This run uses the ASAP7 PDK with modified .lib files. The gates' delay, capacitance and power values were changed, so the results differ from those of the original ASAP7. The other PDK files (.lef, .gds, wire RC) are unchanged.

<file path="config.mk">
export PLATFORM = asap7
export DESIGN_NAME = rodada_sequencia_param
export DESIGN_NICKNAME = d
export VERILOG_FILES = /design/src/rtl/rodada_sequencia_param.sv
export SDC_FILE = /design/constraint.sdc
export NUM_CORES = 1
export LEC_CHECK = 0
export BC_NLDM_LIB_FILES = /design/modified/asap7sc7p5t_AO_RVT_FF_nldm_211120.lib /design/modified/asap7sc7p5t_INVBUF_RVT_FF_nldm_220122.lib /design/modified/asap7sc7p5t_OA_RVT_FF_nldm_211120.lib /design/modified/asap7sc7p5t_SIMPLE_RVT_FF_nldm_211120.lib /design/modified/asap7sc7p5t_SEQ_RVT_FF_nldm_220123.lib
export BUFFER_PORTS_ARGS = -buffer_cell BUFx2_ASAP7_75t_R
export CORE_ASPECT_RATIO = 1.4
export CORE_MARGIN = 2
export CORE_UTILIZATION = 50
export CORNER = BC
export DETAILED_ROUTE_END_ITERATION = 12
export GPL_TIMING_DRIVEN = 0
export PLACE_DENSITY = 0.72
export SYNTH_ARGS = -nofsm -noshare
export SYNTH_HDL_FRONTEND = slang
export SYNTH_SLANG_ARGS = --single-unit
</file>
<file path="constraint.sdc">
# times in ps, capacitances in fF
create_clock -name clock_i -period 260 [get_ports clock_i]
set_clock_uncertainty 5 [all_clocks]
set_input_delay 39 -clock clock_i [delete_from_list [all_inputs] [get_ports clock_i]]
set_output_delay 39 -clock clock_i [all_outputs]
set_load 10 [all_outputs]
</file>
<file path="src/rtl/rodada_sequencia_param.sv">
// Round engine for the memory game: plays a sequence from ROM on the LEDs and then
// collects and checks the player's presses, each one under a per-play time limit.
module rodada_sequencia_param #(
   parameter int CANAIS    = 4,
   parameter int END_W     = 4,
   parameter int T_LED     = 1000,
   parameter int T_APAGA   = 50,
   parameter int T_TIMEOUT = 5000,
   parameter int TMR_W     = 16
) (
   input  logic              clock_i,
   input  logic              reset_i,
   input  logic              iniciar_i,
   input  logic [END_W:0]    nivel_i,
   input  logic              dificuldade_i,
   input  logic [CANAIS-1:0] botoes_i,
   output logic [END_W-1:0]  endereco_o,
   input  logic [CANAIS-1:0] dado_rom_i,
   output logic [CANAIS-1:0] leds_o,
   output logic              ocupado_o,
   output logic              acertou_o,
   output logic              errou_o,
   output logic              timeout_o,
   output logic [3:0]        db_estado_o
);

   localparam logic [3:0] OCIOSO  = 4'd0;
   localparam logic [3:0] MOSTRA  = 4'd1;
   localparam logic [3:0] APAGA   = 4'd2;
   localparam logic [3:0] ESPERA  = 4'd3;
   localparam logic [3:0] SOLTA   = 4'd4;
   localparam logic [3:0] COMPARA = 4'd5;
   localparam logic [3:0] ACERTO  = 4'd6;
   localparam logic [3:0] ERRO    = 4'd7;
   localparam logic [3:0] ESGOTOU = 4'd8;

   localparam logic [TMR_W-1:0] LED_FIM   = TMR_W'(T_LED - 1);
   localparam logic [TMR_W-1:0] APAGA_FIM = TMR_W'(T_APAGA - 1);
   localparam logic [TMR_W-1:0] LIM_NORM  = TMR_W'(T_TIMEOUT - 1);
   localparam logic [TMR_W-1:0] LIM_DIF   = TMR_W'((T_TIMEOUT >> 1) - 1);
   localparam logic [END_W:0]   NIVEL_MAX = {1'b1, {END_W{1'b0}}};

   logic [3:0]        estado_q, estado_d;
   logic [END_W-1:0]  idx_q, idx_d;
   logic [TMR_W-1:0]  tmr_q, tmr_d;
   logic [END_W:0]    nivel_q, nivel_d;
   logic              dif_q, dif_d;
   logic [CANAIS-1:0] jogada_q, jogada_d;

   logic              nivel_ok, ultimo, um_quente, repouso;
   logic [TMR_W-1:0]  limite;

   assign nivel_ok  = (nivel_i != '0) && (nivel_i <= NIVEL_MAX);
   // Compare index+1 against nivel so no subtraction can underflow.
   assign ultimo    = (({1'b0, idx_q} + (END_W+1)'(1)) == nivel_q);
   assign um_quente = (jogada_q != '0) && ((jogada_q & (jogada_q - CANAIS'(1))) == '0);
   assign limite    = dif_q ? LIM_DIF : LIM_NORM;
   assign repouso   = (estado_q == OCIOSO) || (estado_q == ACERTO) ||
                      (estado_q == ERRO)   || (estado_q == ESGOTOU);

   always_comb begin
      estado_d = estado_q;
      idx_d    = idx_q;
      tmr_d    = tmr_q;
      nivel_d  = nivel_q;
      dif_d    = dif_q;
      jogada_d = jogada_q;
      case (estado_q)
         OCIOSO, ACERTO, ERRO, ESGOTOU: begin
            if (iniciar_i && nivel_ok) begin
               nivel_d  = nivel_i;
               dif_d    = dificuldade_i;
               idx_d    = '0;
               tmr_d    = '0;
               estado_d = MOSTRA;
            end
         end
         MOSTRA: begin
            if (tmr_q == LED_FIM) begin
               tmr_d    = '0;
               estado_d = APAGA;
            end else begin
               tmr_d = tmr_q + TMR_W'(1);
            end
         end
         APAGA: begin
            if (tmr_q == APAGA_FIM) begin
               tmr_d = '0;
               if (ultimo) begin
                  idx_d    = '0;
                  estado_d = ESPERA;
               end else begin
                  idx_d    = idx_q + END_W'(1);
                  estado_d = MOSTRA;
               end
            end else begin
               tmr_d = tmr_q + TMR_W'(1);
            end
         end
         ESPERA: begin
            tmr_d = tmr_q + TMR_W'(1);
            // A press on the last allowed cycle still counts as a play.
            if (botoes_i != '0) begin
               jogada_d = botoes_i;
               estado_d = SOLTA;
            end else if (tmr_q == limite) begin
               estado_d = ESGOTOU;
            end
         end
         SOLTA: begin
            if (botoes_i == '0) estado_d = COMPARA;
         end
         COMPARA: begin
            if ((jogada_q != dado_rom_i) || !um_quente) begin
               estado_d = ERRO;
            end else if (ultimo) begin
               estado_d = ACERTO;
            end else begin
               idx_d    = idx_q + END_W'(1);
               tmr_d    = '0;
               estado_d = ESPERA;
            end
         end
         default: estado_d = OCIOSO;
      endcase
   end

   always_ff @(posedge clock_i) begin
      if (!reset_i) begin
         estado_q <= OCIOSO;
         idx_q    <= '0;
         tmr_q    <= '0;
         nivel_q  <= '0;
         dif_q    <= 1'b0;
         jogada_q <= '0;
      end else begin
         estado_q <= estado_d;
         idx_q    <= idx_d;
         tmr_q    <= tmr_d;
         nivel_q  <= nivel_d;
         dif_q    <= dif_d;
         jogada_q <= jogada_d;
      end
   end

   always_comb begin
      leds_o = '0;
      if (estado_q == MOSTRA)     leds_o = dado_rom_i;
      else if (estado_q == SOLTA) leds_o = jogada_q;
   end

   assign endereco_o  = idx_q;
   assign ocupado_o   = !repouso;
   assign acertou_o   = (estado_q == ACERTO);
   assign errou_o     = (estado_q == ERRO);
   assign timeout_o   = (estado_q == ESGOTOU);
   assign db_estado_o = estado_q;

endmodule

</file>
<file path="asap7_excerpts/config.mk">
# Some lines of asap7/config.mk
# A value set with ?= is a default, which the design's own settings replace.
export DONT_USE_CELLS          = *x1p*_ASAP7* *xp*_ASAP7*
export DONT_USE_CELLS          += SDF* ICG*
export PLACE_DENSITY ?= 0.60
export MIN_ROUTING_LAYER       ?= M2
export MIN_CLK_ROUTING_LAYER   ?= M4
export MAX_ROUTING_LAYER       ?= M7
</file>
<file path="asap7_excerpts/tech.lef">
# Some lines of asap7/lef/asap7_tech_1x_201209.lef
LAYER M2
  TYPE ROUTING ;
  DIRECTION HORIZONTAL ;
  WIDTH 0.018 ;
  PITCH 0.045 0.036 ;
END M2
LAYER M3
  TYPE ROUTING ;
  DIRECTION VERTICAL ;
  PITCH 0.036 ;
  WIDTH 0.018 ;
END M3
LAYER M4
  TYPE ROUTING ;
  DIRECTION HORIZONTAL ;
  PITCH 0.048 ;
  WIDTH 0.024 ;
END M4
LAYER M5
  TYPE ROUTING ;
  DIRECTION VERTICAL ;
  PITCH 0.048 ;
  WIDTH 0.024 ;
END M5
LAYER M6
  TYPE ROUTING ;
  DIRECTION HORIZONTAL ;
  PITCH 0.064 ;
  WIDTH 0.032 ;
END M6
LAYER M7
  TYPE ROUTING ;
  DIRECTION VERTICAL ;
  PITCH 0.064 ;
  WIDTH 0.032 ;
  TYPE ROUTING ;
  DIRECTION VERTICAL ;
END M7
# Some lines of asap7/lef/asap7sc7p5t_28_R_1x_220121a.lef
SITE asap7sc7p5t
  CLASS CORE ;
  SIZE 0.054 BY 0.270 ;
END asap7sc7p5t
</file>
<file path="asap7_excerpts/setRC.tcl">
# Some lines of asap7/setRC.tcl
# kohm/um and fF/um, for estimates until the routed wires are extracted.
set_layer_rc -layer M2 -resistance 4.62311E-02 -capacitance 1.84542E-01
set_layer_rc -layer M3 -resistance 3.63251E-02 -capacitance 1.53955E-01
set_layer_rc -layer M4 -resistance 2.03083E-02 -capacitance 1.89434E-01
set_layer_rc -layer M5 -resistance 1.93005E-02 -capacitance 1.71593E-01
set_layer_rc -layer M6 -resistance 1.18619E-02 -capacitance 1.76146E-01
set_layer_rc -layer M7 -resistance 1.25311E-02 -capacitance 1.47030E-01
set_wire_rc -signal -resistance 3.23151E-02 -capacitance 1.73323E-01
set_wire_rc -clock -resistance 5.13971E-02 -capacitance 1.44549E-01
</file>
<file path="asap7_excerpts/modified/cells.lib">
/* modified .lib (not the original values) */
/* Excerpt of the modified library that the flow read. Cells: for some kinds of gate, the type with
   the most total area after synthesis of the first run. Some cells of the worst setup path after
   synthesis of the first run are included. Some of that path's arcs have their delay table, with
   only the index points near the path's slews and loads. Of an arc's conditions, only those that
   set its delay on the path are kept. Further tables are examples, with their first few index
   points only. Units and nominal conditions, the same in each file, are given once. Everything else
   is left out. */
/* /design/modified/asap7sc7p5t_AO_RVT_FF_nldm_211120.lib (modified) */
library (asap7sc7p5t_AO_RVT_FF_nldm_211120) {
  delay_model : table_lookup;
  capacitive_load_unit (1,ff);
  leakage_power_unit : "1pW";
  time_unit : "1ps";
  voltage_unit : "1V";
  nom_voltage : 0.77;
  lu_table_template (delay_template_7x7_x1) {
    variable_1 : input_net_transition;
    variable_2 : total_output_net_capacitance;
  }
  cell (AO32x1_ASAP7_75t_R) {
    area : 0.11664;
    leakage_power () {
      value : 83.4808;
    }
    pin (Y) {
      direction : output;
      function : "(A1 * A2 * A3) + (B1 * B2)";
      timing () {
        related_pin : "A1";
        timing_sense : positive_unate;
        timing_type : combinational;
        cell_rise (delay_template_7x7_x1) {
          index_1 ("5, 10");
          index_2 ("0.72, 1.44");
          values ( \
            "13.1652, 15.2662", \
            "14.2282, 16.3246" \
          );
        }
      }
    }
    pin (A1) {
      direction : input;
      capacitance : 0.50034;
      rise_capacitance : 0.49593;
      fall_capacitance : 0.50034;
    }
    pin (A2) {
      direction : input;
      capacitance : 0.422763;
      rise_capacitance : 0.422763;
      fall_capacitance : 0.419749;
    }
    pin (A3) {
      direction : input;
      capacitance : 0.465703;
      rise_capacitance : 0.465703;
      fall_capacitance : 0.462449;
    }
    pin (B1) {
      direction : input;
      capacitance : 0.437318;
      rise_capacitance : 0.436643;
      fall_capacitance : 0.437318;
    }
    pin (B2) {
      direction : input;
      capacitance : 0.39878;
      rise_capacitance : 0.39878;
      fall_capacitance : 0.394159;
    }
  }
}
/* /design/modified/asap7sc7p5t_INVBUF_RVT_FF_nldm_220122.lib (modified) */
library (asap7sc7p5t_INVBUF_RVT_FF_nldm_211120) {
  lu_table_template (delay_template_7x7_x1) {
    variable_1 : input_net_transition;
    variable_2 : total_output_net_capacitance;
  }
  cell (BUFx2_ASAP7_75t_R) {
    area : 0.0729;
    leakage_power () {
      value : 97.416;
    }
    pin (Y) {
      direction : output;
      function : "A";
    }
    pin (A) {
      direction : input;
      capacitance : 0.438552;
      rise_capacitance : 0.438552;
      fall_capacitance : 0.438297;
    }
  }
  cell (BUFx3_ASAP7_75t_R) {
    area : 0.08748;
    pin (Y) {
      direction : output;
      function : "A";
      timing () {
        related_pin : "A";
        timing_sense : positive_unate;
        timing_type : combinational;
        cell_rise (delay_template_7x7_x1) {
          index_1 ("5, 10");
          index_2 ("2.88, 5.76, 11.52");
          values ( \
            "12.3418, 15.0367, 19.9794", \
            "13.7432, 16.4279, 21.3635" \
          );
        }
      }
    }
    pin (A) {
      direction : input;
      capacitance : 0.52707;
      rise_capacitance : 0.526958;
      fall_capacitance : 0.52707;
    }
  }
  cell (INVx1_ASAP7_75t_R) {
    area : 0.04374;
    leakage_power () {
      value : 33.5947;
    }
    pin (Y) {
      direction : output;
      function : "!A";
    }
    pin (A) {
      direction : input;
      capacitance : 0.60167;
      rise_capacitance : 0.601637;
      fall_capacitance : 0.60167;
    }
  }
  cell (INVx3_ASAP7_75t_R) {
    area : 0.0729;
    pin (Y) {
      direction : output;
      function : "!A";
      timing () {
        related_pin : "A";
        timing_sense : negative_unate;
        timing_type : combinational;
        cell_fall (delay_template_7x7_x1) {
          index_1 ("5, 10, 20");
          index_2 ("11.52, 23.04");
          values ( \
            "17.6135, 30.8189", \
            "19.8838, 33.1807", \
            "24.7341, 37.9651" \
          );
        }
      }
    }
    pin (A) {
      direction : input;
      capacitance : 1.72432;
      rise_capacitance : 1.72363;
      fall_capacitance : 1.72432;
    }
  }
}
/* /design/modified/asap7sc7p5t_OA_RVT_FF_nldm_211120.lib (modified) */
library (asap7sc7p5t_OA_RVT_FF_nldm_211120) {
  lu_table_template (delay_template_7x7_x1) {
    variable_1 : input_net_transition;
    variable_2 : total_output_net_capacitance;
  }
  power_lut_template (power_template_7x7_x1) {
    variable_1 : input_transition_time;
    variable_2 : total_output_net_capacitance;
  }
  cell (OA211x2_ASAP7_75t_R) {
    area : 0.11664;
    leakage_power () {
      value : 137.338;
    }
    pin (Y) {
      direction : output;
      function : "(A1 * B * C) + (A2 * B * C)";
      timing () {
        related_pin : "C";
        timing_sense : positive_unate;
        timing_type : combinational;
        when : "(A1 * !A2 * B)";
        cell_rise (delay_template_7x7_x1) {
          index_1 ("5, 10, 20, 40");
          index_2 ("1.44, 2.88, 5.76");
          values ( \
            "21.3945, 24.4488, 29.5137", \
            "22.2231, 25.2769, 30.3417", \
            "23.663, 26.7009, 31.7546", \
            "25.8981, 28.9993, 34.1203" \
          );
        }
      }
      internal_power () {
        related_pin : "C";
        when : "(!A1 * A2 * B)";
        rise_power (power_template_7x7_x1) {
          index_1 ("5, 10, 20");
          index_2 ("1.44, 2.88");
          values ( \
            "0.157216, 0.161326", \
            "0.155758, 0.159729", \
            "0.153949, 0.157303" \
          );
        }
      }
    }
    pin (A1) {
      direction : input;
      capacitance : 0.503284;
      rise_capacitance : 0.499074;
      fall_capacitance : 0.503284;
    }
    pin (A2) {
      direction : input;
      capacitance : 0.53049;
      rise_capacitance : 0.530162;
      fall_capacitance : 0.53049;
    }
    pin (B) {
      direction : input;
      capacitance : 0.406426;
      rise_capacitance : 0.406426;
      fall_capacitance : 0.400171;
    }
    pin (C) {
      direction : input;
      capacitance : 0.415953;
      rise_capacitance : 0.415953;
      fall_capacitance : 0.408402;
    }
  }
}
/* /design/modified/asap7sc7p5t_SIMPLE_RVT_FF_nldm_211120.lib (modified) */
library (asap7sc7p5t_SIMPLE_RVT_FF_nldm_250407) {
  lu_table_template (delay_template_7x7) {
    variable_1 : input_net_transition;
    variable_2 : total_output_net_capacitance;
  }
  power_lut_template (power_template_7x7) {
    variable_1 : input_transition_time;
    variable_2 : total_output_net_capacitance;
  }
  cell (AND3x1_ASAP7_75t_R) {
    area : 0.08748;
    pin (Y) {
      direction : output;
      function : "(A * B * C)";
      timing () {
        related_pin : "B";
        timing_sense : positive_unate;
        timing_type : combinational;
        cell_rise (delay_template_7x7) {
          index_1 ("10, 20, 40");
          index_2 ("0.72, 1.44");
          values ( \
            "16.1239, 18.4872", \
            "17.8172, 20.1935", \
            "20.2743, 22.7149" \
          );
        }
      }
    }
    pin (A) {
      direction : input;
      capacitance : 0.555324;
      rise_capacitance : 0.554559;
      fall_capacitance : 0.555324;
    }
    pin (B) {
      direction : input;
      capacitance : 0.52058;
      rise_capacitance : 0.52058;
      fall_capacitance : 0.511085;
    }
    pin (C) {
      direction : input;
      capacitance : 0.548604;
      rise_capacitance : 0.548604;
      fall_capacitance : 0.538456;
    }
  }
  cell (AND4x1_ASAP7_75t_R) {
    area : 0.10206;
    cell_leakage_power : 112.571;
    leakage_power () {
      value : 112.571;
    }
    pin (Y) {
      direction : output;
      function : "(A * B * C * D)";
      internal_power () {
        related_pin : "D";
        rise_power (power_template_7x7) {
          index_1 ("5, 10, 20");
          index_2 ("0.72, 1.44");
          values ( \
            "0.26879, 0.273881", \
            "0.261881, 0.266875", \
            "0.254552, 0.258866" \
          );
        }
      }
    }
    pin (A) {
      direction : input;
      capacitance : 0.558952;
      rise_capacitance : 0.55793;
      fall_capacitance : 0.558952;
    }
    pin (B) {
      direction : input;
      capacitance : 0.52178;
      rise_capacitance : 0.52178;
      fall_capacitance : 0.512819;
    }
    pin (C) {
      direction : input;
      capacitance : 0.520294;
      rise_capacitance : 0.520294;
      fall_capacitance : 0.510537;
    }
    pin (D) {
      direction : input;
      capacitance : 0.535548;
      rise_capacitance : 0.535548;
      fall_capacitance : 0.525171;
    }
  }
  cell (NAND2x1_ASAP7_75t_R) {
    area : 0.08748;
    cell_leakage_power : 87.6274;
    leakage_power () {
      value : 87.6274;
    }
    pin (Y) {
      direction : output;
      function : "(!A) + (!B)";
    }
    pin (A) {
      direction : input;
      capacitance : 0.992662;
      rise_capacitance : 0.992662;
      fall_capacitance : 0.961685;
    }
    pin (B) {
      direction : input;
      capacitance : 0.994106;
      rise_capacitance : 0.992625;
      fall_capacitance : 0.994106;
    }
  }
  cell (NAND3x1_ASAP7_75t_R) {
    area : 0.16038;
    pin (Y) {
      direction : output;
      function : "(!A) + (!B) + (!C)";
      timing () {
        related_pin : "C";
        timing_sense : negative_unate;
        timing_type : combinational;
        cell_rise (delay_template_7x7) {
          index_1 ("20, 40");
          index_2 ("0.72, 1.44");
          values ( \
            "20.9648, 23.7366", \
            "28.1353, 31.6549" \
          );
        }
      }
    }
    pin (A) {
      direction : input;
      capacitance : 1.30703;
      rise_capacitance : 1.30297;
      fall_capacitance : 1.30703;
    }
    pin (B) {
      direction : input;
      capacitance : 1.2714;
      rise_capacitance : 1.2714;
      fall_capacitance : 1.23011;
    }
    pin (C) {
      direction : input;
      capacitance : 1.22674;
      rise_capacitance : 1.22674;
      fall_capacitance : 1.18101;
    }
  }
  cell (NOR2x1_ASAP7_75t_R) {
    area : 0.08748;
    cell_leakage_power : 94.0394;
    leakage_power () {
      value : 94.0394;
    }
    pin (Y) {
      direction : output;
      function : "(!A * !B)";
      timing () {
        related_pin : "A";
        timing_sense : negative_unate;
        timing_type : combinational;
        cell_rise (delay_template_7x7) {
          index_1 ("5, 10, 20");
          index_2 ("0.72, 1.44");
          values ( \
            "6.86443, 8.7756", \
            "8.09743, 10.0696", \
            "9.68593, 12.0373" \
          );
        }
      }
    }
    pin (A) {
      direction : input;
      capacitance : 0.893341;
      rise_capacitance : 0.863255;
      fall_capacitance : 0.893341;
    }
    pin (B) {
      direction : input;
      capacitance : 0.905436;
      rise_capacitance : 0.905436;
      fall_capacitance : 0.903829;
    }
  }
  cell (OR2x2_ASAP7_75t_R) {
    area : 0.08748;
    cell_leakage_power : 131.363;
    leakage_power () {
      value : 131.363;
    }
    pin (Y) {
      direction : output;
      function : "(A) + (B)";
    }
    pin (A) {
      direction : input;
      capacitance : 0.551154;
      rise_capacitance : 0.539051;
      fall_capacitance : 0.551154;
    }
    pin (B) {
      direction : input;
      capacitance : 0.54916;
      rise_capacitance : 0.54916;
      fall_capacitance : 0.548612;
    }
  }
  cell (OR4x2_ASAP7_75t_R) {
    area : 0.11664;
    pin (Y) {
      direction : output;
      function : "(A) + (B) + (C) + (D)";
      timing () {
        related_pin : "A";
        timing_sense : positive_unate;
        timing_type : combinational;
        cell_fall (delay_template_7x7) {
          index_1 ("20, 40, 80");
          index_2 ("2.88, 5.76");
          values ( \
            "34.126, 39.2689", \
            "39.6465, 44.7517", \
            "48.3533, 53.5425" \
          );
        }
      }
    }
    pin (A) {
      direction : input;
      capacitance : 0.630675;
      rise_capacitance : 0.630675;
      fall_capacitance : 0.629573;
    }
    pin (B) {
      direction : input;
      capacitance : 0.589411;
      rise_capacitance : 0.578182;
      fall_capacitance : 0.589411;
    }
    pin (C) {
      direction : input;
      capacitance : 0.587216;
      rise_capacitance : 0.575508;
      fall_capacitance : 0.587216;
    }
    pin (D) {
      direction : input;
      capacitance : 0.604526;
      rise_capacitance : 0.591372;
      fall_capacitance : 0.604526;
    }
  }
  cell (XOR2x2_ASAP7_75t_R) {
    area : 0.16038;
    cell_leakage_power : 219.231;
    leakage_power () {
      value : 219.231;
    }
    pin (Y) {
      direction : output;
      function : "(A * !B) + (!A * B)";
      timing () {
        related_pin : "A";
        timing_sense : non_unate;
        timing_type : combinational;
        cell_rise (delay_template_7x7) {
          index_1 ("5, 10");
          index_2 ("1.44, 2.88");
          values ( \
            "21.3585, 23.7489", \
            "22.7152, 25.1094" \
          );
        }
      }
    }
    pin (A) {
      direction : input;
      capacitance : 0.816577;
      rise_capacitance : 0.75335;
      fall_capacitance : 0.816577;
    }
    pin (B) {
      direction : input;
      capacitance : 0.887027;
      rise_capacitance : 0.887027;
      fall_capacitance : 0.881664;
    }
  }
}
/* /design/modified/asap7sc7p5t_SEQ_RVT_FF_nldm_220123.lib (modified) */
library (asap7sc7p5t_SEQ_RVT_FF_nldm_220123) {
  lu_table_template (delay_template_7x7) {
    variable_1 : input_net_transition;
    variable_2 : total_output_net_capacitance;
  }
  power_lut_template (passive_power_template_7x1) {
    variable_1 : input_transition_time;
  }
  cell (DFFHQNx1_ASAP7_75t_R) {
    area : 0.2916;
    leakage_power () {
      value : 227.554;
    }
    pin (QN) {
      direction : output;
      function : "IQN";
      timing () {
        related_pin : "CLK";
        timing_sense : non_unate;
        timing_type : rising_edge;
        cell_rise (delay_template_7x7) {
          index_1 ("5, 10");
          index_2 ("0.72, 1.44, 2.88");
          values ( \
            "31.3921, 34.4902, 39.5556", \
            "32.8549, 35.9159, 40.9871" \
          );
        }
      }
    }
    pin (CLK) {
      direction : input;
      capacitance : 0.464589;
      rise_capacitance : 0.46053;
      fall_capacitance : 0.464589;
      internal_power () {
        when : "(!D * !QN)";
        fall_power (passive_power_template_7x1) {
          index_1 ("5, 10");
          values ( \
            "0.503657, 0.499592" \
          );
        }
      }
    }
    pin (D) {
      direction : input;
      capacitance : 0.553001;
      rise_capacitance : 0.553001;
      fall_capacitance : 0.551138;
    }
    ff (IQN,IQNN) {
      clocked_on : "CLK";
      next_state : "!D";
    }
  }
}
</file>
The following results are with the modified .lib, not the original.
* Word level (Yosys, flattened, before mapping)
Index checks and enable logic that the tools add are counted.
W data, S select, Z words.
** Word-level totals
- Logic and storage cells :: 80
- Register bits :: 34
- Bits of input ports :: 17
- Output and inout port bits :: 16
** Cells by class
- Reduce and logical (&&, ||, !) cells :: 23
- Muxes and demuxes :: 25
- Equal/unequal tests :: 20
- Bitwise gates (word level) :: 1
- Add/sub/neg operators :: 4
- $lt $le $gt $ge :: 1
** Operators by type and width (count)
- $mux W16 :: 5
- $pmux W16 S5 :: 1
- $mux W4 :: 13
- $pmux W4 S6 :: 1
- $add A16 B1 Y16 const B :: 1
- $eq A16 B10 Y1 const B :: 1
- $eq A16 B13 Y1 :: 1
- $eq A16 B6 Y1 const B :: 1
- $eq A4 B3 Y1 const B :: 4
- $mux W13 :: 1
- $logic_not A4 Y1 :: 3
- $ne A2 B2 Y1 const B :: 6
- $pmux W4 S3 :: 1
- $reduce_and A5 Y1 :: 2
- $reduce_bool A5 Y1 :: 2
- $eq A4 B2 Y1 const B :: 2
- $reduce_bool A4 Y1 :: 2
- $mux W3 :: 2
- $add A4 B1 Y5 const B :: 1
- $eq A5 B5 Y1 :: 1
- $le A5 B5 Y1 const B :: 1
- $add A4 B1 Y4 const B :: 1
- $and A4 B4 Y4 :: 1
- $eq A4 B1 Y1 const B :: 1
- other kinds (12) :: 19

* Logic depth before layout (Yosys ltp)
Gate-level depths: netlist of the first run.
- Depth after elaboration :: 8
- Gate-level depth with buffers :: 9
- Gate-level depth less buffers :: 7

* Worst setup path before layout of the first run
No wires, ideal clock.
- Path kind :: reg-to-reg
- From :: register estado_q[3], in the netlist db_estado_o[3]
- To :: register idx_q[0], in the netlist endereco_o[0]
- Cell stages (with the launch flop) :: 10
- Required time :: 241.0 ps
- Path buffers :: 2
- Path slack :: 20.6 ps
- Library setup time :: 14.0 ps
- Period minus slack after synthesis :: 239.4 ps
- Arrival :: 220.4 ps
- Path through :: DFFHQNx1 > BUFx6f > INVx3 > OR4x2 > NAND3x1 > OA211x2 > OA211x2 > BUFx3 > AND3x1 > OA21x2
** On the way
- Cells in the longest elaborated chain, start to end :: 4
- Elaborated cells on any way between the ends :: 14
- Classes of those cells :: eq/ne (9); mux (1); reduce/logical (4)
** RTL lines
- from (decl) :: line 43 : logic [3:0] estado_q, estado_d;
- from (signal assigned) :: line 137 : estado_q <= estado_d;
- $eq A4 B3 Y1, or another cell as far along :: line 68 : case (estado_q)
- $reduce_or A4 Y1 :: line 68
- $ne A2 B2 Y1 (no line) / $reduce_bool A3 Y1 (equally long branches)
- $reduce_and A5 Y1 (no line)
- to (signal assigned) :: line 138 : idx_q <= idx_d;
- to (decl) :: line 44 : logic [END_W-1:0] idx_q, idx_d;
Parallel ways exist; a longest one is shown, timed or not.
A chain may end at the register's enable or synchronous reset.

* Worst setup path after layout of the first run
- From :: register tmr_q[0]
- To :: register tmr_q[2]
** On the way
- Cells in the longest elaborated chain, start to end :: 3
- Elaborated cells on any way between the ends :: 6
- Classes of those cells :: add/sub (1); eq/ne (2); mux (3)
** RTL lines
- from (decl) :: line 45 : logic [TMR_W-1:0] tmr_q, tmr_d;
- from (signal assigned) :: line 139 : tmr_q <= tmr_d;
- $add A16 B1 Y16, or another cell as far along :: line 83, 97, 101
- $mux W16, on equally long branches :: line 87, 79
- $pmux W16 S5 * :: line 68
Mark *: on every way between the ends. The rest lies on a longest branch, timed or not.

* The excerpt's cells in the synthesized netlist of the first run
** Instances and area
- DFFHQNx1 :: count 34, area of all instances 9.914 um^2
- AND4x1 :: count 21, area of all instances 2.143 um^2
- OA211x2 :: count 18, area of all instances 2.100 um^2
- AO32x1 :: count 17, area of all instances 1.983 um^2
- AND3x1 :: count 21, area of all instances 1.837 um^2
- INVx1 :: count 36, area of all instances 1.575 um^2
- NAND2x1 :: count 16, area of all instances 1.400 um^2
- BUFx2 :: count 14, area of all instances 1.021 um^2
- NOR2x1 :: count 9, area of all instances 0.787 um^2
- OR2x2 :: count 8, area of all instances 0.700 um^2
- XOR2x2 :: count 3, area of all instances 0.481 um^2
- BUFx3 :: count 4, area of all instances 0.350 um^2
- OR4x2 :: count 2, area of all instances 0.233 um^2
- NAND3x1 :: count 1, area of all instances 0.160 um^2
- INVx3 :: count 2, area of all instances 0.146 um^2
- other types (17) :: count 85, area of all instances 9.185 um^2
- total :: count 291, area of all instances 34.015 um^2

* Cell delays on the worst setup path before layout of the first run
No wires, ideal clock.
** Start of the path
- Path kind :: reg-to-reg
- Clock arrival at the launching flip-flop :: 0.0 ps
** Arc by arc
- DFFHQNx1 :: timing arc CLK to QN, transitions rise to rise, slew at the input 0.0 ps, fanout 1, load capacitance 1.01 fF, cell delay 31.2 ps, output arrival 31.2 ps
- BUFx6f :: timing arc A to Y, transitions rise to rise, slew at the input 13.5 ps, fanout 10, load capacitance 7.16 fF, cell delay 14.9 ps, output arrival 46.1 ps
- INVx3 :: timing arc A to Y, transitions rise to fall, slew at the input 9.9 ps, fanout 7, load capacitance 13.65 fF, cell delay 22.3 ps, output arrival 68.4 ps
- OR4x2 :: timing arc A to Y, transitions fall to fall, slew at the input 35.9 ps, fanout 6, load capacitance 5.19 fF, cell delay 42.6 ps, output arrival 111.1 ps
- NAND3x1 :: timing arc C to Y, transitions fall to rise, slew at the input 21.8 ps, fanout 1, load capacitance 0.42 fF, cell delay 20.4 ps, output arrival 131.5 ps
- OA211x2 :: timing arc C to Y, transitions rise to rise, slew at the input 20.3 ps, fanout 1, load capacitance 0.42 fF, cell delay 21.5 ps, output arrival 153.0 ps
- OA211x2 :: timing arc C to Y, transitions rise to rise, slew at the input 7.6 ps, fanout 1, load capacitance 0.53 fF, cell delay 19.9 ps, output arrival 172.9 ps
- BUFx3 :: timing arc A to Y, transitions rise to rise, slew at the input 8.0 ps, fanout 6, load capacitance 5.75 fF, cell delay 15.9 ps, output arrival 188.8 ps
- AND3x1 :: timing arc B to Y, transitions rise to rise, slew at the input 13.6 ps, fanout 1, load capacitance 0.60 fF, cell delay 16.4 ps, output arrival 205.1 ps
- OA21x2 :: timing arc A2 to Y, transitions rise to rise, slew at the input 7.8 ps, fanout 1, load capacitance 0.55 fF, cell delay 15.3 ps, output arrival 220.4 ps
** At the end point
- Arrival :: 220.4 ps
- Required time :: 241.0 ps
- Path slack :: 20.6 ps

The following results are with the modified .lib, not the original.
==> run summary, run 1 <==
total CTS buffers: 5
placed inst area: 38.4 um2
Yosys warnings: 1
ANT cells: 0
max-cap viol count: 0
post-detail-place hpwl: 568 um
syn_nets: 308
first-pass GRT wire length: 1190 um
Layout Utilization: 0.596
core area: 65.3 um2
Min-Delay Path Class: in -> reg
CTS sink count: 34
max-slew violations: 0
share of layout cells above drive strength 1: 0.356
final hold violations: 0
via count: 2824
CP Class: reg -> reg
Routed WL: 733 um
Post-CTS Resized: 0
Initial Util: 0.521
post-synthesis register bit count: 34
Critical Path RT: 286 ps
WP data arrival: 274 ps
RSZ-0062 raised after global routing: false
DIE AREA: 151 um2
Async SR Flop Fraction: 0
Die Height: 13.8 um
Avg Vias per Cell: 7.08
Routability Congestion: 0.550
post-route cell area: 38.9 um2
Synth Instances: 291
Detail Route Antenna Nets: 0
Final TNS setup: 0 ps
clock slew at reported path FFs: 20 ps
Place WS: 17.2 ps
Post-Synthesis Mean Instance Area: 0.117 um2
htree depth: 2
Die W: 11.0 um
top_reg_cell synth: DFFHQNx1
Row Count: 35
Max Clock Freq: 4040 MHz
PortBufs: 32
worst rel slew slack: 0.795
CTS tree: done
clk buf depth: 2
# DRC: 0
PnR worst setup slack: 12.4 ps
1st-iter DRT viols: 106
Post-CTS Hold Buffers: 0
WL per Instance: 1.84 um
Clock Tree Root: BUFx2
fin crit share: 0.952
min cycle time layout: 248 ps
status: finished, final reports clean
Ports: 33
Worst-Margin Slew: 65.7 ps
# setup viols final: 0
Leak: 32.9 nW
total grt overflow: 0
DRT Pass-1 Iters: 4
synth-to-layout area growth: 14.4%
worst skew pair latency: 32 ps
largest net degree at the start of global routing: 11
vias in the first global route: 2566
power per cell area: 22200 nW/um2
synthesized area: 34.0 um2
Net count, final: 347
sequential share of the synthesized area: 0.291
CP Launch Type: register
Setup crit end kind: register
Post-CTS Setup Inserts: 0
total track usage: 0.0584
Netlist cell types: 32
worst-path fanout max: 10
VDD IR max: 5.33 mV
[synth_stat cells, drive strengths merged, types with 4 or more instances]
| cell | count | area share |
|---|---|---|
| AND2 | 7 | 0.018 |
| AND3 | 21 | 0.054 |
| AND4 | 21 | 0.063 |
| AND5 | 4 | 0.014 |
| AO21 | 17 | 0.044 |
| AO22 | 5 | 0.019 |
| AO32 | 17 | 0.058 |
| BUF | 23 | 0.062 |
| DFFHQN | 34 | 0.29 |
| INV | 41 | 0.057 |
| NAND2 | 16 | 0.041 |
| NOR2 | 9 | 0.023 |
| OA21 | 10 | 0.030 |
| OA211 | 18 | 0.062 |
| OAI21 | 8 | 0.027 |
| OR2 | 8 | 0.021 |
| OR3 | 8 | 0.021 |
| OR4 | 8 | 0.025 |
[sequential cells by signal (all words and copies together), names as in the netlist]
| signal | count |
|---|---|
| db_estado_o | 4 |
| dif_q | 1 |
| endereco_o | 4 |
| jogada_q | 4 |
| nivel_q | 5 |
| tmr_q | 16 |
[layer usage]
layer | up-vias | wire, um | track usage
M7 | - | 0 | 0
M6 | 0 | 0 | 0
M5 | 0 | 30 | 0.0201
M4 | 32 | 51 | 0.0131
M3 | 183 | 386 | 0.124
M2 | 1474 | 265 | 0.123
M1 | 1135 | - | -
[kinds of logic after synthesis]
family / Yosys count / share of synthesized area
DFF: 34 / 0.291
and+or+nand+nor: 108 / 0.303
buffers and inverters: 64 / 0.118
xor gates and xnor gates: 5 / 0.0236
AOI/OAI and AO/OA: 80 / 0.263
[worst max-delay path, cell delays in order, from the launching register on]
cell and delay (ps):
DFFHQNx1 47, OR3x1 36, OR5x1 37, OAI21x1 10, OA21x2 19, AOI211x1 32
BUFx6f 25, AO32x1 18, AO21x2 14
[stage by stage]
step                      std cells  power, mW  hold WS (ps)
after floorplan                 291      0.687          37.6
after global placement          393      0.768          40.5
after detailed placement        393      0.771          39.6
after CTS                       399      0.864          20.8
after global routing            399      0.898          19.4
final                           399      0.863          21.6
[cell usage in the layout (no fill, tap or decap)]
cell | Yosys | routed
AND2x2 | 7 | 7
AND3x1 | 21 | 21
AND4x1 | 21 | 21
AND5x1 | 4 | 4
AO21x1 | 16 | 16
AO21x2 | 1 | 1
AO22x1 | 5 | 5
AO32x1 | 17 | 17
AOI211x1 | 3 | 3
AOI21x1 | 2 | 2
BUFx2 | 14 | 51
BUFx3 | 4 | 4
BUFx6f | 5 | 6
DFFHQNx1 | 34 | 34
INVx1 | 36 | 36
INVx2 | 2 | 2
INVx3 | 2 | 2
INVx4 | 1 | 1
NAND2x1 | 16 | 16
NAND3x1 | 1 | 1
NOR2x1 | 9 | 9
NOR3x1 | 2 | 2
OA211x2 | 18 | 18
OA21x2 | 10 | 10
OAI21x1 | 8 | 8
OR2x2 | 8 | 8
OR3x1 | 8 | 8
OR4x1 | 6 | 6
OR4x2 | 2 | 2
OR5x1 | 3 | 3
XNOR2x2 | 2 | 2
XOR2x2 | 3 | 3
[cell type report]
| type | instances | area (um2) |
|---|---|---|
| fill | 361 | 26.4 |
| timing repair buffer | 32 | 2.33 |
| buffer | 23 | 2.10 |
| sequential | 34 | 9.91 |
| inverter | 41 | 1.92 |
| tap | 70 | 2.04 |
| multi-input combinational | 193 | 20.1 |
| clock buffer | 6 | 0.510 |
[worst paths after layout]
kind,depth (start not counted),end,slack (ps),from
setup / recovery,8,tmr_q[2],12,tmr_q[0]
hold / removal,2,jogada_q[3],22,botoes_i[3]
setup reg to reg,8,tmr_q[2],12,tmr_q[0]
hold reg to reg,2,tmr_q[15],40,tmr_q[15]
[power by group]
part / switching [mW] / internal (mW) / total, mW
Combinational: 0.359 / 0.227 / 0.585
Clock: 0.0572 / 0.0367 / 0.0938
Sequential: 0.0187 / 0.166 / 0.184
Total: 0.434 / 0.429 / 0.863
No activity file was read; power rests on OpenSTA's default activity.
==> run 2, diff against run 1 <==
Settings changed: BUFFER_PORTS_ARGS -buffer_cell BUFx2_ASAP7_75t_R to -buffer_cell BUFx4_ASAP7_75t_R.
The following results are with the modified .lib, not the original.
==> run summary, run 2 (synthesis results as in run 1) <==
fin crit share: 0.945
Biggest register: tmr_q
Row Count: 35
total track usage: 0.0594
min cycle time layout: 246 ps
CP bufs+invs: 1
WL per Instance: 1.93 um
max-slew violations: 0
clock network power share: 0.144
clock slew at reported path FFs: 22 ps
Final TNS setup: 0 ps
Avg Vias per Cell: 7.24
status: finished, final reports clean
ANT cells: 0
setup slack, reg-to-reg: 14 ps
Min-Delay Path Class: in -> reg
commonest non-fill, non-tap cell in the layout: INVx1
Leak: 34.4 nW
PortBufs: 32
Worst-Margin Slew: 68.1 ps
Reg power frac: 0.200
worst-path fanout max: 10
Routed WL: 772 um
synth-to-layout area growth: 18.0%
CTS tree: done
total power: 0.919 mW
vias in the first global route: 2676
CP Launch Type: register
Post-CTS Hold Buffers: 0
max FFs per register: 16
max-cap viol count: 0
worst skew pair latency: 34 ps
Initial Util: 0.521
CTS sink count: 34
Setup crit end kind: register
Post-CTS Setup Inserts: 0
post-detail-place hpwl: 593 um
Crit-path slowest cell: DFFHQNx1
Largest regs: tmr_q x16, nivel_q x5
commonest non-fill, non-tap cells in the layout: INVx1, DFFHQNx1, BUFx4
RSZ-0062 raised after global routing: false
Net count, final: 347
VDD IR max: 4.38 mV
first-pass GRT wire length: 1210 um
htree depth: 2
Top Family by Delay on Critical Path: compound AO/OA/AOI/OAI gates
worst rel slew slack: 0.787
total grt overflow: 0
Die W: 11.0 um
WP data arrival: 274 ps
core area: 65.3 um2
Comb pwr share: 0.656
1st-iter DRT viols: 71
DIE AREA: 151 um2
largest net degree at the start of global routing: 11
Critical Path RT: 288 ps
DRT Pass-1 Iters: 3
Cell Int Power: 0.479 mW
Detail Route Antenna Nets: 0
final hold violations: 0
# DRC: 0
clk buf depth: 2
Die Height: 13.8 um
Max Clock Freq: 4070 MHz
power per cell area: 22900 nW/um2
Switch Pwr: 0.440 mW
CP cell instances: OR3x1 -> OR5x1 -> OAI21x1 -> OA21x2 -> AOI211x1 -> BUFx6f -> AO21x1 -> AO32x1
CP peak stage delay: 47 ps
Ports: 33
Routability Congestion: 0.542
# setup viols final: 0
CP Class: reg -> reg
total CTS buffers: 5
Clock Tree Root: BUFx2
Post-CTS Resized: 0
via count: 2896
Net Sw Frac: 0.479
share of layout cells above drive strength 1: 0.358
[run 2: cell types whose count changed in the layout (fill, tap and decap cells not counted), sizes merged]
cell  before  now
BUF       61   62
[run 2: through the flow]
step / setup slack [ps] / cells / hold slack, ps / area, um2 / utilization
2_1_floorplan: 20.6 / 291 / 37.6 / 34.0 / -
3_3_place_gp: 14.0 / 393 / 42.1 / 39.3 / 0.602
3_5_place_dp: 14.8 / 393 / 43.1 / 39.3 / 0.602
4_1_cts: 16.4 / 400 / 24.6 / 40.2 / 0.615
5_1_grt: 7.78 / 400 / 22.5 / 40.2 / 0.615
6_report: 14.2 / 400 / 24.7 / 40.2 / 0.615
[run 2: layer usage]
layer / part of all wire / GRT usage / vias to the layer above / routed length, um
M7: 0 / 0 / - / 0
M5: 0.039 / 0.0199 / 0 / 30
M6: 0 / 0 / 0 / 0
M3: 0.54 / 0.135 / 157 / 418
M1: - / - / 1136 / -
M4: 0.061 / 0.0139 / 35 / 47
M2: 0.36 / 0.116 / 1568 / 275
[run 2: worst paths after layout]
path,cells past startpoint,start,end
worst min register to register,2,endereco_o[3],endereco_o[3]
worst max register to register,8,tmr_q[0],tmr_q[11]
worst min-delay path,2,dificuldade_i,dif_q
worst max-delay path,8,tmr_q[0],tmr_q[11]
[run 2: worst reg2reg max path, stage by stage (launching register included)]
cell,delay [ps]
DFFHQNx1,47
OR3x1,36
OR5x1,37
OAI21x1,10
OA21x2,19
AOI211x1,33
BUFx6f,28
AO21x1,14
AO32x1,17
[run 2: power groups by stage]
stage / clock network, mW / registers (mW) / logic (mW)
6_report: 0.133 / 0.184 / 0.602
5_1_grt: 0.139 / 0.185 / 0.628
4_1_cts: 0.132 / 0.184 / 0.601
3_5_place_dp: 0 / 0.190 / 0.600
3_3_place_gp: 0 / 0.189 / 0.598
2_1_floorplan: 0 / 0.187 / 0.500
[run 2: cell type report]
class / count / area, um2
fillers: 409 / 25.2
multi-input cells: 193 / 20.1
flip-flops and latches: 34 / 9.91
repair buffers: 32 / 3.27
plain buffers: 23 / 2.10
well taps: 70 / 2.04
inverters: 41 / 1.92
clock buffers: 7 / 0.831
==> run 3, diff against run 2 <==
Settings changed: SETUP_SLACK_MARGIN from default to 50.0.
The following results are with the modified .lib, not the original.
==> run summary, run 3 (synthesis results as in run 1) <==
Clock Tree Root: BUFx2
core area: 65.3 um2
Die W: 11.0 um
CP Launch Type: register
DR WL M4: 67 um
synth-to-layout area growth: 29.2%
post-route insts no fill: 433
clk buf depth: 2
share of layout cells above drive strength 1: 0.444
commonest non-fill, non-tap cells in the layout: DFFHQNx1, BUFx3, INVx1
post-detail-place hpwl: 584 um
total track usage: 0.0654
Routability Congestion: 0.542
Net count, final: 379
CTS sink count: 34
Avg Vias per Cell: 7.01
worst r2r src: tmr_q[6]
Cell Int Power: 0.571 mW
WP data arrival: 243 ps
commonest non-fill, non-tap cell in the layout: DFFHQNx1
ANT cells: 0
setup slack, reg-to-reg: 40 ps
Leak: 40.5 nW
Min-Delay Path Class: in -> reg
power per cell area: 23900 nW/um2
Final TNS setup: 0 ps
clock slew at reported path FFs: 23 ps
min cycle time layout: 220 ps
first-pass GRT wire length: 1320 um
FILL cells: 389
RR Endpoint: db_estado_o[1]
RSZ-0062 raised after global routing: true
final hold violations: 0
CP peak stage delay: 34 ps
max FFs per register: 16
Hold Crit Start: dificuldade_i
VDD IR max: 5.61 mV
worst skew pair latency: 35 ps
via count: 3034
max-slew violations: 0
Setup crit end kind: register
DIE AREA: 151 um2
Critical Path RT: 283 ps
r2r worst-path depth: 9
CP cell instances: BUFx3 -> OR4x1 -> OR5x1 -> OAI21x1 -> OA21x2 -> OA211x2 -> BUFx6f -> OA211x2 -> OA21x2
CTS tree: done
# setup viols final: 0
Switch Pwr: 0.478 mW
M2 Track Usage GR: 0.123
total grt overflow: 0
Layout Utilization: 0.673
worst-path fanout max: 6
Worst-Margin Slew: 38.1 ps
total CTS buffers: 5
Comb pwr share: 0.726
Cells on Worst Hold Path: 2
Crit-path slowest cell: DFFHQNx1
# DRC: 0
Ports: 33
DRT Pass-1 Iters: 3
1st-iter DRT viols: 75
max-cap viol count: 0
clock network power share: 0.101
worst rel slew slack: 0.881
M3 usage: 0.145
fin crit share: 0.848
M3 wire len: 436 um
M4 usage: 0.0165
Routed WL: 816 um
Reg power frac: 0.173
status: finished, final reports clean
Hold EP: dif_q
Row Count: 35
Biggest register: tmr_q
Largest regs: tmr_q x16, nivel_q x5
Initial Util: 0.521
vias in the first global route: 2893
global route hottest layer: M3
M2 WL: 265 um
CP Class: reg -> reg
Die Height: 13.8 um
Max Clock Freq: 4540 MHz
Net Sw Frac: 0.455
Detail Route Antenna Nets: 0
Top Family by Delay on Critical Path: compound AO/OA/AOI/OAI gates
largest net degree at the start of global routing: 12
WL per Instance: 1.88 um
PortBufs: 32
htree depth: 2
CP bufs+invs: 2
placed cells: 393
[run 3: cell count changes in the layout (fill, tap and decap cells not counted), sizes merged]
cell,delta
BUF,+31
INV,+2
[run 3: cell type report]
type | count | area, um2 | area share
Clock buffer | 6 | 0.510 | 0.0116
Inverter | 41 | 2.11 | 0.0481
Buffer | 23 | 2.62 | 0.0597
Sequential cell | 34 | 9.91 | 0.226
Multi-Input combinational cell | 193 | 20.4 | 0.463
Timing Repair Buffer | 64 | 6.24 | 0.142
Clock inverter | 2 | 0.146 | 0.00332
Tap cell | 70 | 2.04 | 0.0464
[run 3: layer usage]
metal / part of all wire / vias to the layer above
M5: 0.058 / 2
M1: - / 1200
M4: 0.082 / 46
M6: 0 / 0
M2: 0.32 / 1601
M3: 0.53 / 185
M7: 0 / -
[run 3: metrics by stage]
| stage | cell area, um2 | worst slack [ps] | power [mW] | hold slack [ps] |
|---|---|---|---|---|
| global placement | 39.7 | 17.3 | 0.817 | 41.7 |
| detailed placement | 39.7 | 17.7 | 0.819 | 42.5 |
| floorplan | 34.4 | 28.1 | 0.716 | 39.9 |
| CTS | 43.6 | 41.8 | 1.04 | 23.3 |
| global route | 44.0 | 35.4 | 1.08 | 21.7 |
| finish | 44.0 | 39.6 | 1.05 | 24.2 |
[run 3: repair_timing]
action	CTS	global route
resized for setup	18	6
pin swaps	23	6
setup buffers	27	3
hold buffers	0	0
endpoints found under the setup margin	28	28
cloned	2	0
[run 3: worst max-delay path by stage]
stage / endpoint / startpoint / depth (start not counted) / slack [ps]
after detailed placement: tmr_q[15] / tmr_q[1] / 8 / 18
after global placement: tmr_q[14] / tmr_q[0] / 8 / 17
after global routing: db_estado_o[1] / tmr_q[6] / 9 / 35
after floorplan: endereco_o[0] / db_estado_o[1] / 8 / 28
after CTS: db_estado_o[1] / tmr_q[6] / 9 / 42
final: db_estado_o[1] / tmr_q[6] / 9 / 40
[run 3: power groups by stage]
stage          Combinational, mW  Clock [mW]  Sequential (mW)
6_report                   0.761       0.106            0.182
3_5_place_dp               0.629           0            0.191
4_1_cts                    0.757       0.107            0.181
5_1_grt                    0.789       0.112            0.183
3_3_place_gp               0.626           0            0.190
2_1_floorplan              0.527           0            0.188
